`src/rtl/mmio_responder_if.sv`:
```
// mmio_responder_if: core data-port bus and TX byte stream of the MMIO responder.
interface mmio_responder_if;
    logic [31:0] addr;
    logic [31:0] din;
    logic        we;
    logic        en;
    logic [31:0] dout;
    logic        hit_q;
    logic [7:0]  tx_data;
    logic        tx_valid;
    logic        tx_ready;
    modport master (output addr, din, we, en, tx_ready, input dout, hit_q, tx_data, tx_valid);
    modport slave  (input addr, din, we, en, tx_ready, output dout, hit_q, tx_data, tx_valid);
endinterface

```
`src/rtl/mmio_responder.sv`:
```
// mmio_responder: game I/O window (flap latch, frame counter, score, TX FIFO) on the SUBLEQ data port.
// The TX FIFO, TX/CLR registers and STATUS bits 1-3 exist only when MMIO_TX_FIFO_EN is defined.
module mmio_responder #(
    parameter logic [31:0] IO_BASE    = 32'hFFFF_FFF0,
    parameter int          FIFO_DEPTH = 4
) (
    input  logic            clk,
    input  logic            rst_n,
    input  logic            i_flap_btn,
    input  logic            i_vsync_tick,
    mmio_responder_if.slave bus
);
    logic        w_in_win, w_rd, w_wr, w_flap_edge;
    logic        w_full, w_empty, w_tx_ovf;
    logic [3:0]  w_off;
    logic [31:0] w_rdata;
    logic [2:0]  r_sync;
    logic        r_flap_pending, r_hit_q;
    logic [31:0] r_frame, r_score, r_dout;

    assign w_in_win    = bus.en && (bus.addr[31:4] == IO_BASE[31:4]);
    assign w_off       = bus.addr[3:0];
    assign w_rd        = w_in_win && !bus.we;
    assign w_wr        = w_in_win && bus.we;
    // r_sync[1:0] is the synchronizer, r_sync[2] the edge-detect history
    assign w_flap_edge = r_sync[1] && !r_sync[2];

    always_comb begin
        w_rdata = '0;
        case (w_off)
            4'h0:    w_rdata = {28'b0, w_tx_ovf, w_empty, w_full, r_flap_pending};
            4'h1:    w_rdata = {31'b0, r_flap_pending};
            4'h2:    w_rdata = r_frame;
            4'h4:    w_rdata = r_score;
            default: w_rdata = '0;
        endcase
    end

    always_ff @(posedge clk or negedge rst_n) begin
        if (!rst_n) begin
            r_sync         <= '0;
            r_flap_pending <= 1'b0;
            r_frame        <= '0;
            r_score        <= '0;
            r_dout         <= '0;
            r_hit_q        <= 1'b0;
        end else begin
            r_sync  <= {r_sync[1:0], i_flap_btn};
            r_hit_q <= w_rd;
            if (w_rd)
                r_dout <= w_rdata;
            if (w_flap_edge)
                r_flap_pending <= 1'b1;
            else if (w_rd && w_off == 4'h1)
                r_flap_pending <= 1'b0;
            if (w_wr && w_off == 4'h2)
                r_frame <= bus.din;
            else if (i_vsync_tick)
                r_frame <= r_frame + 32'd1;
            if (w_wr && w_off == 4'h4)
                r_score <= bus.din;
        end
    end

    assign bus.dout  = r_dout;
    assign bus.hit_q = r_hit_q;

`ifdef MMIO_TX_FIFO_EN
    localparam int AW = $clog2(FIFO_DEPTH);
    logic [7:0]  r_mem [FIFO_DEPTH];
    logic [AW:0] r_wp, r_rp;
    logic        r_tx_ovf, w_push_req, w_pop, w_push;

    assign w_full       = (r_wp[AW] != r_rp[AW]) && (r_wp[AW-1:0] == r_rp[AW-1:0]);
    assign w_empty      = r_wp == r_rp;
    assign w_pop        = !w_empty && bus.tx_ready;
    assign w_push_req   = w_wr && w_off == 4'h3;
    // a full FIFO still accepts a push when the head leaves on the same edge
    assign w_push       = w_push_req && (!w_full || w_pop);
    assign w_tx_ovf     = r_tx_ovf;
    assign bus.tx_valid = !w_empty;
    assign bus.tx_data  = w_empty ? 8'h00 : r_mem[r_rp[AW-1:0]];

    always_ff @(posedge clk or negedge rst_n) begin
        if (!rst_n) begin
            r_wp     <= '0;
            r_rp     <= '0;
            r_tx_ovf <= 1'b0;
        end else begin
            if (w_push)
                r_wp <= r_wp + 1'b1;
            if (w_pop)
                r_rp <= r_rp + 1'b1;
            if (w_push_req && !w_push)
                r_tx_ovf <= 1'b1;
            else if (w_wr && w_off == 4'h5 && bus.din[0])
                r_tx_ovf <= 1'b0;
        end
    end

    always_ff @(posedge clk)
        if (w_push)
            r_mem[r_wp[AW-1:0]] <= bus.din[7:0];
`else
    logic w_unused_tx_ready;
    assign w_unused_tx_ready = bus.tx_ready;
    assign w_full            = 1'b0;
    assign w_empty           = 1'b1;
    assign w_tx_ovf          = 1'b0;
    assign bus.tx_valid      = 1'b0;
    assign bus.tx_data       = 8'h00;
`endif
endmodule

```
`src/flat_wrapper.sv`:
```
// flat-port wrapper written by rule: the top's interface ports become plain ports
module mmio_responder_flat 
#(
    parameter logic [31:0] IO_BASE    = 32'hFFFF_FFF0,
    parameter int          FIFO_DEPTH = 4
)
  (clk, rst_n, i_flap_btn, i_vsync_tick, bus_addr, bus_din, bus_we, bus_en, bus_tx_ready, bus_dout, bus_hit_q, bus_tx_data, bus_tx_valid);
  mmio_responder_if bus_i ();
  input  logic clk;
  input  logic rst_n;
  input  logic i_flap_btn;
  input  logic i_vsync_tick;
  input wire logic [$bits(bus_i.addr)-1:0] bus_addr;
  input wire logic [$bits(bus_i.din)-1:0] bus_din;
  input wire logic [$bits(bus_i.we)-1:0] bus_we;
  input wire logic [$bits(bus_i.en)-1:0] bus_en;
  input wire logic [$bits(bus_i.tx_ready)-1:0] bus_tx_ready;
  output wire logic [$bits(bus_i.dout)-1:0] bus_dout;
  output wire logic [$bits(bus_i.hit_q)-1:0] bus_hit_q;
  output wire logic [$bits(bus_i.tx_data)-1:0] bus_tx_data;
  output wire logic [$bits(bus_i.tx_valid)-1:0] bus_tx_valid;
  assign bus_i.addr = bus_addr;
  assign bus_i.din = bus_din;
  assign bus_i.we = bus_we;
  assign bus_i.en = bus_en;
  assign bus_i.tx_ready = bus_tx_ready;
  assign bus_dout = bus_i.dout;
  assign bus_hit_q = bus_i.hit_q;
  assign bus_tx_data = bus_i.tx_data;
  assign bus_tx_valid = bus_i.tx_valid;
  mmio_responder #(.IO_BASE(IO_BASE), .FIFO_DEPTH(FIFO_DEPTH)) u_core (.clk(clk), .rst_n(rst_n), .i_flap_btn(i_flap_btn), .i_vsync_tick(i_vsync_tick), .bus(bus_i));
endmodule
```
`config.mk`:
```
export PLATFORM = asap7
export DESIGN_NAME = mmio_responder_flat
export DESIGN_NICKNAME = d
export VERILOG_FILES = /design/src/rtl/mmio_responder_if.sv /design/src/rtl/mmio_responder.sv /design/src/flat_wrapper.sv
export SDC_FILE = /design/constraint.sdc
export NUM_CORES = 1
export LEC_CHECK = 0
export BUFFER_PORTS_ARGS = -buffer_cell BUFx2_ASAP7_75t_R
export CAP_MARGIN = 20
export CORE_UTILIZATION = 45
export CORNER = BC
export DETAILED_ROUTE_END_ITERATION = 8
export GPL_TIMING_DRIVEN = 0
export PLACE_DENSITY = 0.79
export SYNTH_ARGS = -nofsm -noshare
export SYNTH_HDL_FRONTEND = slang
export SYNTH_SLANG_ARGS = --single-unit
export TNS_END_PERCENT = 100
```
`constraint.sdc`:
```
# times in ps, capacitances in fF
create_clock -name clk -period 270 [get_ports clk]
set_clock_uncertainty 20 [all_clocks]
set_input_delay 27 -clock clk [delete_from_list [all_inputs] [get_ports clk]]
set_output_delay 27 -clock clk [all_outputs]
set_load 0.5 [all_outputs]
```
==> qor.yml, run 1 <==
die:
  die_area_um2: 231.1
  num_rows: 48
  initial_utilization_pct: 46.12
  pin_count: 113
  die_x_um: 15.20
  die_h_um: 15.20
  core_um2: 170.1
grt:
  gr-total-overflow: 0
  grt_pass1_wl_um: 2997
  grt_max_degree: 39
  grt_use_total_pct: 10.01
  grt_pass1_vias: 6315
clock_network:
  cts-buffers-inserted: 9
  cts_resized: 0
  cts_max_level: 3
  clockBufferDepth: 2
  cts.sinks: 101
  tritoncts: "built"
  path_clk_slew_ps: 20
  cts-root-buf: "BUFx4"
  insertion_delay_ps: 50
synthesis:
  synth_fa_ha_area_share_pct: 0
  synth_compound_area_share_pct: 20.51
  synth_comb_area_leader: "simple AND/OR/NAND/NOR gates"
  yosysWarningCount: 1
  synth-simple-area-share_pct: 22.53
  synth-xor-area-share_pct: 1.431
  ys_types: 37
  seq_area_frac_synth_pct: 48.82
  syn-instance-count: 531
  synth-seq-cells: 101
  avgSynthCellArea_um2: 0.1477
  netlist_area_um2: 78.43
setup_path:
  slowest_stage: "DFFASRHQNx1"
  path_cells: "OR5x1 > BUFx6f > OR4x1 > BUFx6f > OR5x1 > XOR2x2 > AO21x2"
  end_kind: "flip-flop"
  crit_fanout: 10
  max_stage_delay_ps: 55
  required_ps: 286
  crit_type: "reg2reg"
  crit_arrival_ps: 282
  startpoint_type: "flip-flop"
sta:
  setup_tns_ps: 0
  final-max-slew-violation-count: 0
  worst_hold_slack_ps: 1.513
  fin_crit_ps: 265.7
  finalCritPeriodShare_pct: 98.42
  maxSlewHeadroom_pct: 58.21
  fmax_ghz: 3.763
  rsz0062_at_grt: "no"
  timing_worst_slew_pin_value_ps: 133.7
  hold_viol_final: 0
  worst_slack_ps: 4.278
  setup_viol: 0
placement:
  port_buffers: 102
  post-place-ws_ps: 8.992
  gp_congestion: 0.5611
  hpwl_um: 1355
cells_and_area:
  final_core_util_pct: 62.44
  n_antenna_cell: 0
  area_growth_syn_to_layout_pct: 35.40
  drive_gt1_share_pct: 45.48
  fin_nets: 963
drt:
  firstDrtPassIters: 4
  drc: 0
  highest_layer: "M5"
  finalWirelength_um: 1869
  viasPerCell: 6.669
  wl_m3_um: 991
  drtAntennaViolNets: 0
  drt-m2-wl_um: 598
  dr_wl_m4_um: 221
  drt_iter0_drc: 215
  route.vias.total: 6622
  wl_per_cell_um: 1.882
power:
  leakagePower_nw: 64.38
  power.density_nw_per_um2: 10940
  power.total_w: 0.001162
  peakVddDrop_mv: 5.009
job:
  max_cap_viol_count: 0
run_status:
  status: "complete, no violations"
min_path:
  hold_class: "in2async"
[repair_timing]
action                                  CTS  global route
hold buffers                            136             0
setup buffers                             0             1
endpoints found under the setup margin    0             1
endpoints found under the hold margin   168             0
[metal layers]
metal / up-vias / GRT usage, %
M4: 76 / 3.040
M3: 513 / 22.03
M6: 0 / 0
M2: 3576 / 21.28
M7: - / 0
M1: 2457 / -
M5: 0 / 2.270
[cell usage after synthesis (all sizes together)]
cell type / count / area share (%)
XOR2: 5 / 1.0
NAND3: 2 / 0.41
XNOR2: 2 / 0.41
AOI21: 30 / 4.5
BUF: 39 / 4.0
AO21: 61 / 6.8
AND5: 2 / 0.52
TIEHI: 1 / 0.056
TIELO: 1 / 0.056
OR4: 23 / 3.1
AOI221: 1 / 0.26
OAI21: 9 / 1.3
OR5: 12 / 1.8
DFFASRHQN: 101 / 49
OA21: 8 / 1.0
AND4: 11 / 1.4
OR3: 18 / 2.1
AO22: 4 / 0.69
INV: 46 / 2.6
NAND2: 17 / 1.9
AO31: 1 / 0.30
NOR2: 39 / 4.4
AND3: 11 / 1.2
OA222: 1 / 0.22
OA211: 33 / 4.9
OR2: 40 / 4.5
AOI211: 2 / 0.45
AND2: 11 / 1.2
[sequential cells by signal, indices dropped and copies added, names as in the netlist]
register	cells
u_core.bus.dout	32
u_core.bus.hit_q	1
u_core.r_flap_pending	1
u_core.r_frame	32
u_core.r_score	32
u_core.r_sync	3
[area by class of cell]
| class | count | area [um2] |
|---|---|---|
| plain buffers | 39 | 3.164 |
| well taps | 96 | 2.799 |
| flip-flops and latches | 101 | 38.29 |
| fillers | 861 | 63.88 |
| multi-input cells | 343 | 34.88 |
| tie cells | 110 | 4.811 |
| inverters | 46 | 2.012 |
| repair buffers | 242 | 18.40 |
| clock buffers | 16 | 1.837 |
[cells in the final DEF (no fill, tap or decap), types with 2 or more instances in the layout]
cell type and instances:
NOR2x1 39, NAND2x1 17, AO21x1 59, BUFx2 274, NAND3x1 2, DFFASRHQNx1 101
OR4x1 19, OAI21x1 9, BUFx4f 2, AND2x2 11, TIEHIx1 101, OR3x1 16
BUFx8 4, AOI211x1 2, AO21x2 2, BUFx3 2, AO22x1 3, OR3x4 2
AND4x1 11, TIELOx1 9, OR2x2 39, INVx1 46, OA21x2 8, AOI21x1 30
AND3x1 11, OR4x2 4, OR5x1 12, BUFx4 9, OA211x2 33, XNOR2x2 2
BUFx6f 3, BUFx16f 3, XOR2x2 5
[cells by family (layout without fill, tap and decap cells)]
kind of cell	count (synthesis)	after routing
XOR/XNOR	7	7
other	2	110
flip-flops	101	101
AND/OR/NAND/NOR	186	186
buffers and inverters	85	343
AO/OA/AOI/OAI	150	150
[through the flow]
stage / std cells / instance area (um2)
after floorplan: 639 / 83.15
after global placement: 837 / 93.38
after detailed placement: 840 / 94.35
after CTS: 992 / 106.1
after global routing: 993 / 106.2
final: 993 / 106.2
[final timing paths]
path	start	end	slack (ps)	depth (start not counted)
max reg2reg	u_core.r_frame[0]	u_core.r_frame[29]	4	7
max	u_core.r_frame[0]	u_core.r_frame[29]	4	7
min in group clk	i_flap_btn	u_core.r_sync[0]	2	5
min	rst_n	u_core.r_frame[30]	2	5
max in group asynchronous	rst_n	u_core.r_frame[3]	165	5
min reg2reg	u_core.r_sync[0]	u_core.r_sync[1]	11	1
[where the power goes]
group	switching [W]	internal, W
clock network	0.000174	0.000160
logic	0.000109	0.000150
registers	0.0000478	0.000520
total	0.000331	0.000831
[critical path: cells and delay by family, from the launching register on]
kind                   cells  cell delay [ps]
AO/OA/AOI/OAI              1               15
XOR/XNOR                   1               26
buffers and inverters      2               33
flip-flops                 1               55
AND/OR/NAND/NOR            3              101
Note: power is estimated with default switching activity, not from simulation.
==> inputs of run 2 (changes only) <==
--- a/config.mk
+++ b/config.mk
@@ -7,6 +7,7 @@
 export LEC_CHECK = 0
 export BUFFER_PORTS_ARGS = -buffer_cell BUFx2_ASAP7_75t_R
 export CAP_MARGIN = 20
+export CORE_ASPECT_RATIO = 1.25
 export CORE_UTILIZATION = 45
 export CORNER = BC
 export DETAILED_ROUTE_END_ITERATION = 8
==> qor.yml, run 2 (synthesis results as in run 1) <==
grt:
  m2_usage_pct: 20.00  # -1.3 points
  use_m3_pct: 22.31  # +0.28 points
  grt_busiest_layer: "M3"
  grt_use_total_pct: 9.960  # -0.054 points
  grt_pass1_wl_um: 3019  # +0.73%
  gr-total-overflow: 0  # unchanged
  m4_usage_pct: 2.039  # -1.0 points
  grt_pass1_vias: 6510  # +3.1%
  grt_max_degree: 39  # unchanged
die:
  die_x_um: 13.81  # -9.2%
  pin_count: 113  # unchanged
  die_h_um: 16.76  # +10%
  core_um2: 171.6  # +0.93%
  die_area_um2: 231.4  # +0.14%
  initial_utilization_pct: 45.69  # -0.42 points
  num_rows: 54  # +13%
cells_and_area:
  drive_gt1_share_pct: 45.42  # -0.061 points
  n_antenna_cell: 0  # unchanged
  final_core_util_pct: 61.86  # -0.58 points
  area_growth_syn_to_layout_pct: 35.38  # about the same
  final_common_cell: "BUFx2"
  fin_nets: 962  # -0.10%
  final_cell_mix: "BUFx2, DFFASRHQNx1, TIEHIx1"
setup_path:
  r2r-start: "u_core.r_frame[0]"
  crit_arrival_ps: 284  # +2 ps
  end_kind: "flip-flop"
  crit_type: "reg2reg"
  startpoint: "u_core.r_frame[0]"
  required_ps: 288  # about the same
  startpoint_type: "flip-flop"
  crit_fanout: 10  # unchanged
drt:
  drc: 0  # unchanged
  finalWirelength_um: 1849  # -1.1%
  wl_per_cell_um: 1.842  # -2.2%
  firstDrtPassIters: 4  # unchanged
  viasPerCell: 6.466  # -3.0%
  drtAntennaViolNets: 0  # unchanged
  route.vias.total: 6492  # -2.0%
  drt_iter0_drc: 154  # -28%
power:
  pwr-share-clk_pct: 29.0  # +0.2 points
  leakagePower_nw: 64.00  # -0.60%
  power.density_nw_per_um2: 10960  # +0.17%
  p_switching_w: 0.0003509  # +6.0%
  pwr-share-comb_pct: 22.2  # about the same
  peakVddDrop_mv: 4.297  # -14%
  p_seq_share_pct: 48.8  # about the same
  swShare_pct: 30.15  # +1.7 points
  internal_power_w: 0.0008129  # -2.2%
job:
  max_cap_viol_count: 0  # unchanged
clock_network:
  tritoncts: "built"
  cts-buffers-inserted: 9  # unchanged
  post-cts-setup-buffers: 0  # unchanged
  cts_resized: 0  # unchanged
  clockBufferDepth: 2  # unchanged
  cts.sinks: 101  # unchanged
  cts-root-buf: "BUFx4"
  cts_max_level: 3  # unchanged
  path_clk_slew_ps: 21  # about the same
  insertion_delay_ps: 50  # about the same
placement:
  gp_congestion: 0.5976  # +6.5%
  port_buffers: 102  # unchanged
  hpwl_um: 1360  # +0.32%
sta:
  hold_viol_final: 0  # unchanged
  fmax_ghz: 3.749  # -0.39%
  setup_tns_ps: 0  # unchanged
  rsz0062_at_grt: "no"
  fin_crit_ps: 266.8  # +1.043 ps
  maxSlewHeadroom_pct: 66.53  # +8.3 points
  finalCritPeriodShare_pct: 98.80  # +0.39 points
  final-max-slew-violation-count: 0  # unchanged
  timing_worst_slew_pin_value_ps: 107.1  # -26.64 ps
  setup_viol: 0  # unchanged
min_path:
  worstHoldStart: "bus_din[27]"
  hold_class: "in2reg"
run_status:
  status: "complete, no violations"
run 2: cell types whose count changed in the layout (fill, tap and decap cells not counted):
cell / before / now
BUFx16f: 3 / 2
INVx5: 0 / 2
BUFx12: 0 / 2
INVx3: 0 / 2
BUFx8: 4 / 0
BUFx2: 274 / 273
BUFx3: 2 / 1
run 2: stage by stage:
stage               cells  hold WS, ps  power (W)  cell area, um2  setup slack [ps]
detailed placement    851        8.152  0.0007914           94.38             8.039
floorplan             639       -9.904  0.0007301           83.15             16.88
global placement      849        8.074  0.0007867           93.73             9.568
global route         1004        1.102   0.001196           106.2            0.3852
finish               1004        3.656   0.001164           106.2             3.235
CTS                  1004        1.648   0.001162           106.2             4.735
run 2: path summary, 6_finish.rpt:
kind	to	slack (ps)	cells after the start
setup / recovery	u_core.r_frame[29]	3	7
hold / removal	u_core.r_frame[27]	4	6
setup reg to reg	u_core.r_frame[29]	3	7
hold reg to reg	u_core.r_sync[1]	11	1
max in group asynchronous	u_core.r_flap_pending	175	5
min in group asynchronous	u_core.r_score[30]	4	5
run 2: final cells by class:
| class | count | area, um2 |
|---|---|---|
| fill | 884 | 65.46 |
| tap | 108 | 3.149 |
| tie | 110 | 4.811 |
| buffer | 39 | 3.164 |
| multi-input combinational | 343 | 34.88 |
| clock inverter | 4 | 0.3499 |
| inverter | 46 | 2.012 |
| timing repair buffer | 241 | 18.06 |
| clock buffer | 12 | 1.458 |
| sequential | 101 | 38.29 |
run 2: metal layers:
| metal | share of wire, % | vias up | routed length [um] |
|---|---|---|---|
| M3 | 54 | 452 | 997 |
| M6 | 0 | 0 | 0 |
| M4 | 9.5 | 108 | 175 |
| M5 | 5.3 | 0 | 98 |
| M1 | - | 2455 | - |
| M2 | 31 | 3477 | 579 |
| M7 | 0 | - | 0 |
run 2: worst max-delay path: stages, from the launching register on:
cell         delay (ps)
DFFASRHQNx1          57
OR5x1                39
BUFx6f               17
OR4x1                29
BUFx6f               16
OR5x1                34
XOR2x2               26
AO21x2               14
run 2: power groups by stage:
stage               registers, W  clock network [W]  logic, W
finish                  0.000568           0.000338  0.000258
global route            0.000571           0.000356  0.000269
CTS                     0.000567           0.000341  0.000255
detailed placement      0.000582                  0  0.000209
global placement        0.000584                  0  0.000202
floorplan               0.000575                  0  0.000155
run 2: what timing repair did:
action,CTS,global route
endpoints found under the hold margin,98,0
hold buffers,137,0
setup endpoints to repair,0,0
==> inputs of run 3 (changes only) <==
--- a/config.mk
+++ b/config.mk
@@ -6,13 +6,14 @@
 export NUM_CORES = 1
 export LEC_CHECK = 0
 export BUFFER_PORTS_ARGS = -buffer_cell BUFx2_ASAP7_75t_R
-export CAP_MARGIN = 20
+export CELL_PAD_IN_SITES_DETAIL_PLACEMENT = 0
+export CELL_PAD_IN_SITES_GLOBAL_PLACEMENT = 1
 export CORE_ASPECT_RATIO = 1.25
 export CORE_UTILIZATION = 45
 export CORNER = BC
 export DETAILED_ROUTE_END_ITERATION = 8
 export GPL_TIMING_DRIVEN = 0
-export PLACE_DENSITY = 0.79
+export PLACE_DENSITY = 0.92
 export SYNTH_ARGS = -nofsm -noshare
 export SYNTH_HDL_FRONTEND = slang
 export SYNTH_SLANG_ARGS = --single-unit
==> qor.yml, run 3 (synthesis results as in run 1) <==
run_status:
  status: "complete, no violations"
setup_path:
  startpoint_type: "flip-flop"
  crit_type: "reg2reg"
  crit_fanout: 10  # unchanged
  crit_arrival_ps: 280  # -4 ps
  required_ps: 287  # about the same
  startpoint: "u_core.r_frame[0]"
  r2r-start: "u_core.r_frame[0]"
  crit_end: "u_core.r_frame[29]"
  r2r_setup_slack_ps: 7  # +3 ps
  end_kind: "flip-flop"
  r2r_cells: 7  # unchanged
  reg2reg_to: "u_core.r_frame[29]"
clock_network:
  cts_max_level: 3  # unchanged
  insertion_delay_ps: 50  # about the same
  cts-buffers-inserted: 9  # unchanged
  path_clk_slew_ps: 21  # about the same
  cts.sinks: 101  # unchanged
  clockBufferDepth: 2  # unchanged
  cts_resized: 0  # unchanged
  tritoncts: "built"
  cts-root-buf: "BUFx4"
grt:
  m4_usage_pct: 2.090  # +0.051 points
  grt_max_degree: 44  # +13%
  grt_busiest_layer: "M3"
  use_m3_pct: 22.42  # +0.10 points
  grt_use_total_pct: 9.959  # about the same
  grt_pass1_wl_um: 3019  # unchanged
  m2_usage_pct: 20.16  # +0.16 points
  gr-total-overflow: 0  # unchanged
  grt_pass1_vias: 6489  # -0.32%
drt:
  route.vias.total: 6512  # +0.31%
  drt_iter0_drc: 135  # -12%
  finalWirelength_um: 1852  # +0.16%
  firstDrtPassIters: 4  # unchanged
  wl_per_cell_um: 1.843  # about the same
  drtAntennaViolNets: 0  # unchanged
  viasPerCell: 6.480  # +0.21%
  drc: 0  # unchanged
sta:
  hold_viol_final: 0  # unchanged
  fin_crit_ps: 263.4  # -3.317 ps
  setup_tns_ps: 0  # unchanged
  rsz0062_at_grt: "no"
  timing_worst_slew_pin_value_ps: 71.37  # -35.73 ps
  fmax_ghz: 3.796  # +1.3%
  final-max-slew-violation-count: 0  # unchanged
  setup_viol: 0  # unchanged
  finalCritPeriodShare_pct: 97.57  # -1.2 points
  maxSlewHeadroom_pct: 77.70  # +11 points
min_path:
  hold_class: "in2reg"
  hold_depth: 6  # unchanged
placement:
  dp_cells: 851  # unchanged
  dpl_cell_area_um2: 94.38  # unchanged
  gp_congestion: 0.5849  # -2.1%
  port_buffers: 102  # unchanged
  hpwl_um: 1349  # -0.82%
die:
  core_um2: 171.6  # unchanged
  num_rows: 54  # unchanged
  die_x_um: 13.81  # unchanged
  pin_count: 113  # unchanged
  die_area_um2: 231.4  # unchanged
  die_h_um: 16.76  # unchanged
  initial_utilization_pct: 45.69  # unchanged
cells_and_area:
  n_antenna_cell: 0  # unchanged
  fin_nets: 963  # +0.10%
  area_growth_syn_to_layout_pct: 35.55
  final_common_cell: "BUFx2"
  final_core_util_pct: 61.94  # +0.077 points
  fillers: 938  # +6.1%
  drive_gt1_share_pct: 45.48  # +0.061 points
  final_cell_area_um2: 106.3  # +0.12%
  final_cell_mix: "BUFx2, DFFASRHQNx1, TIEHIx1"
  final_cells: 1005  # +0.10%
power:
  power.density_nw_per_um2: 11000  # +0.35%
  power.total_w: 0.001169  # +0.47%
  peakVddDrop_mv: 3.228  # -25%
  leakagePower_nw: 64.10  # +0.16%
job:
  max_cap_viol_count: 0  # unchanged
==> run 3: changes by cell type in the layout (fill, tap and decap cells not counted) <==
cell / delta
INVx3: -1
BUFx8: +2
INVx5: -1
BUFx2: -1
BUFx12: -1
BUFx3: +1
INVx4: +2
==> run 3: per-stage QoR <==
stage / worst slack, ps / hold WS [ps]
after floorplan: 16.88 / -9.904
after global placement: 9.264 / 8.094
after detailed placement: 9.185 / 8.214
after CTS: 4.786 / 1.391
after global routing: 2.396 / 1.982
final: 6.552 / 3.581
==> run 3: area by class of cell <==
| class | count | area (um2) | share of cell area (%) |
|---|---|---|---|
| buffer | 39 | 3.164 | 2.976 |
| clock inverter | 4 | 0.3499 | 0.3292 |
| sequential | 101 | 38.29 | 36.02 |
| tap | 108 | 3.149 | 2.963 |
| clock buffer | 12 | 1.502 | 1.413 |
| tie | 110 | 4.811 | 4.526 |
| inverter | 46 | 2.012 | 1.893 |
| timing repair buffer | 242 | 18.15 | 17.08 |
| multi-input combinational | 343 | 34.88 | 32.81 |
==> run 3: repair_timing <==
item | in CTS | in global routing
setup buffers | 0 | 1
endpoints found under the hold margin | 92 | 0
hold buffers | 137 | 0
setup endpoints to repair | 0 | 3
==> run 3: critical path, stage by stage (launching register included) <==
cell and delay, ps:
DFFASRHQNx1 54, OR5x1 38, BUFx6f 17, OR4x1 29, BUFx6f 16, OR5x1 33
XOR2x2 26, AO21x2 15
==> run 3: worst min path at each step <==
stage                      from            endpoint  slack [ps]
finish              bus_din[27]  u_core.r_frame[27]           4
global route        bus_din[27]  u_core.r_frame[27]           2
CTS                 bus_din[27]  u_core.r_frame[27]           1
detailed placement   i_flap_btn    u_core.r_sync[0]           8
global placement     i_flap_btn    u_core.r_sync[0]           8
floorplan                 rst_n  u_core.bus.dout[0]         -10
==> run 3: layer usage <==
metal / routed length, um / part of all wire, %
M2: 603 / 33
M3: 1003 / 54
M4: 157 / 8.5
M5: 88 / 4.8
M6: 0 / 0
M7: 0 / 0
==> run 3: power breakdown <==
group | switching (W) | internal [W]
combinational | 0.000110 | 0.000151
sequential | 0.0000472 | 0.000520
clock | 0.000194 | 0.000148
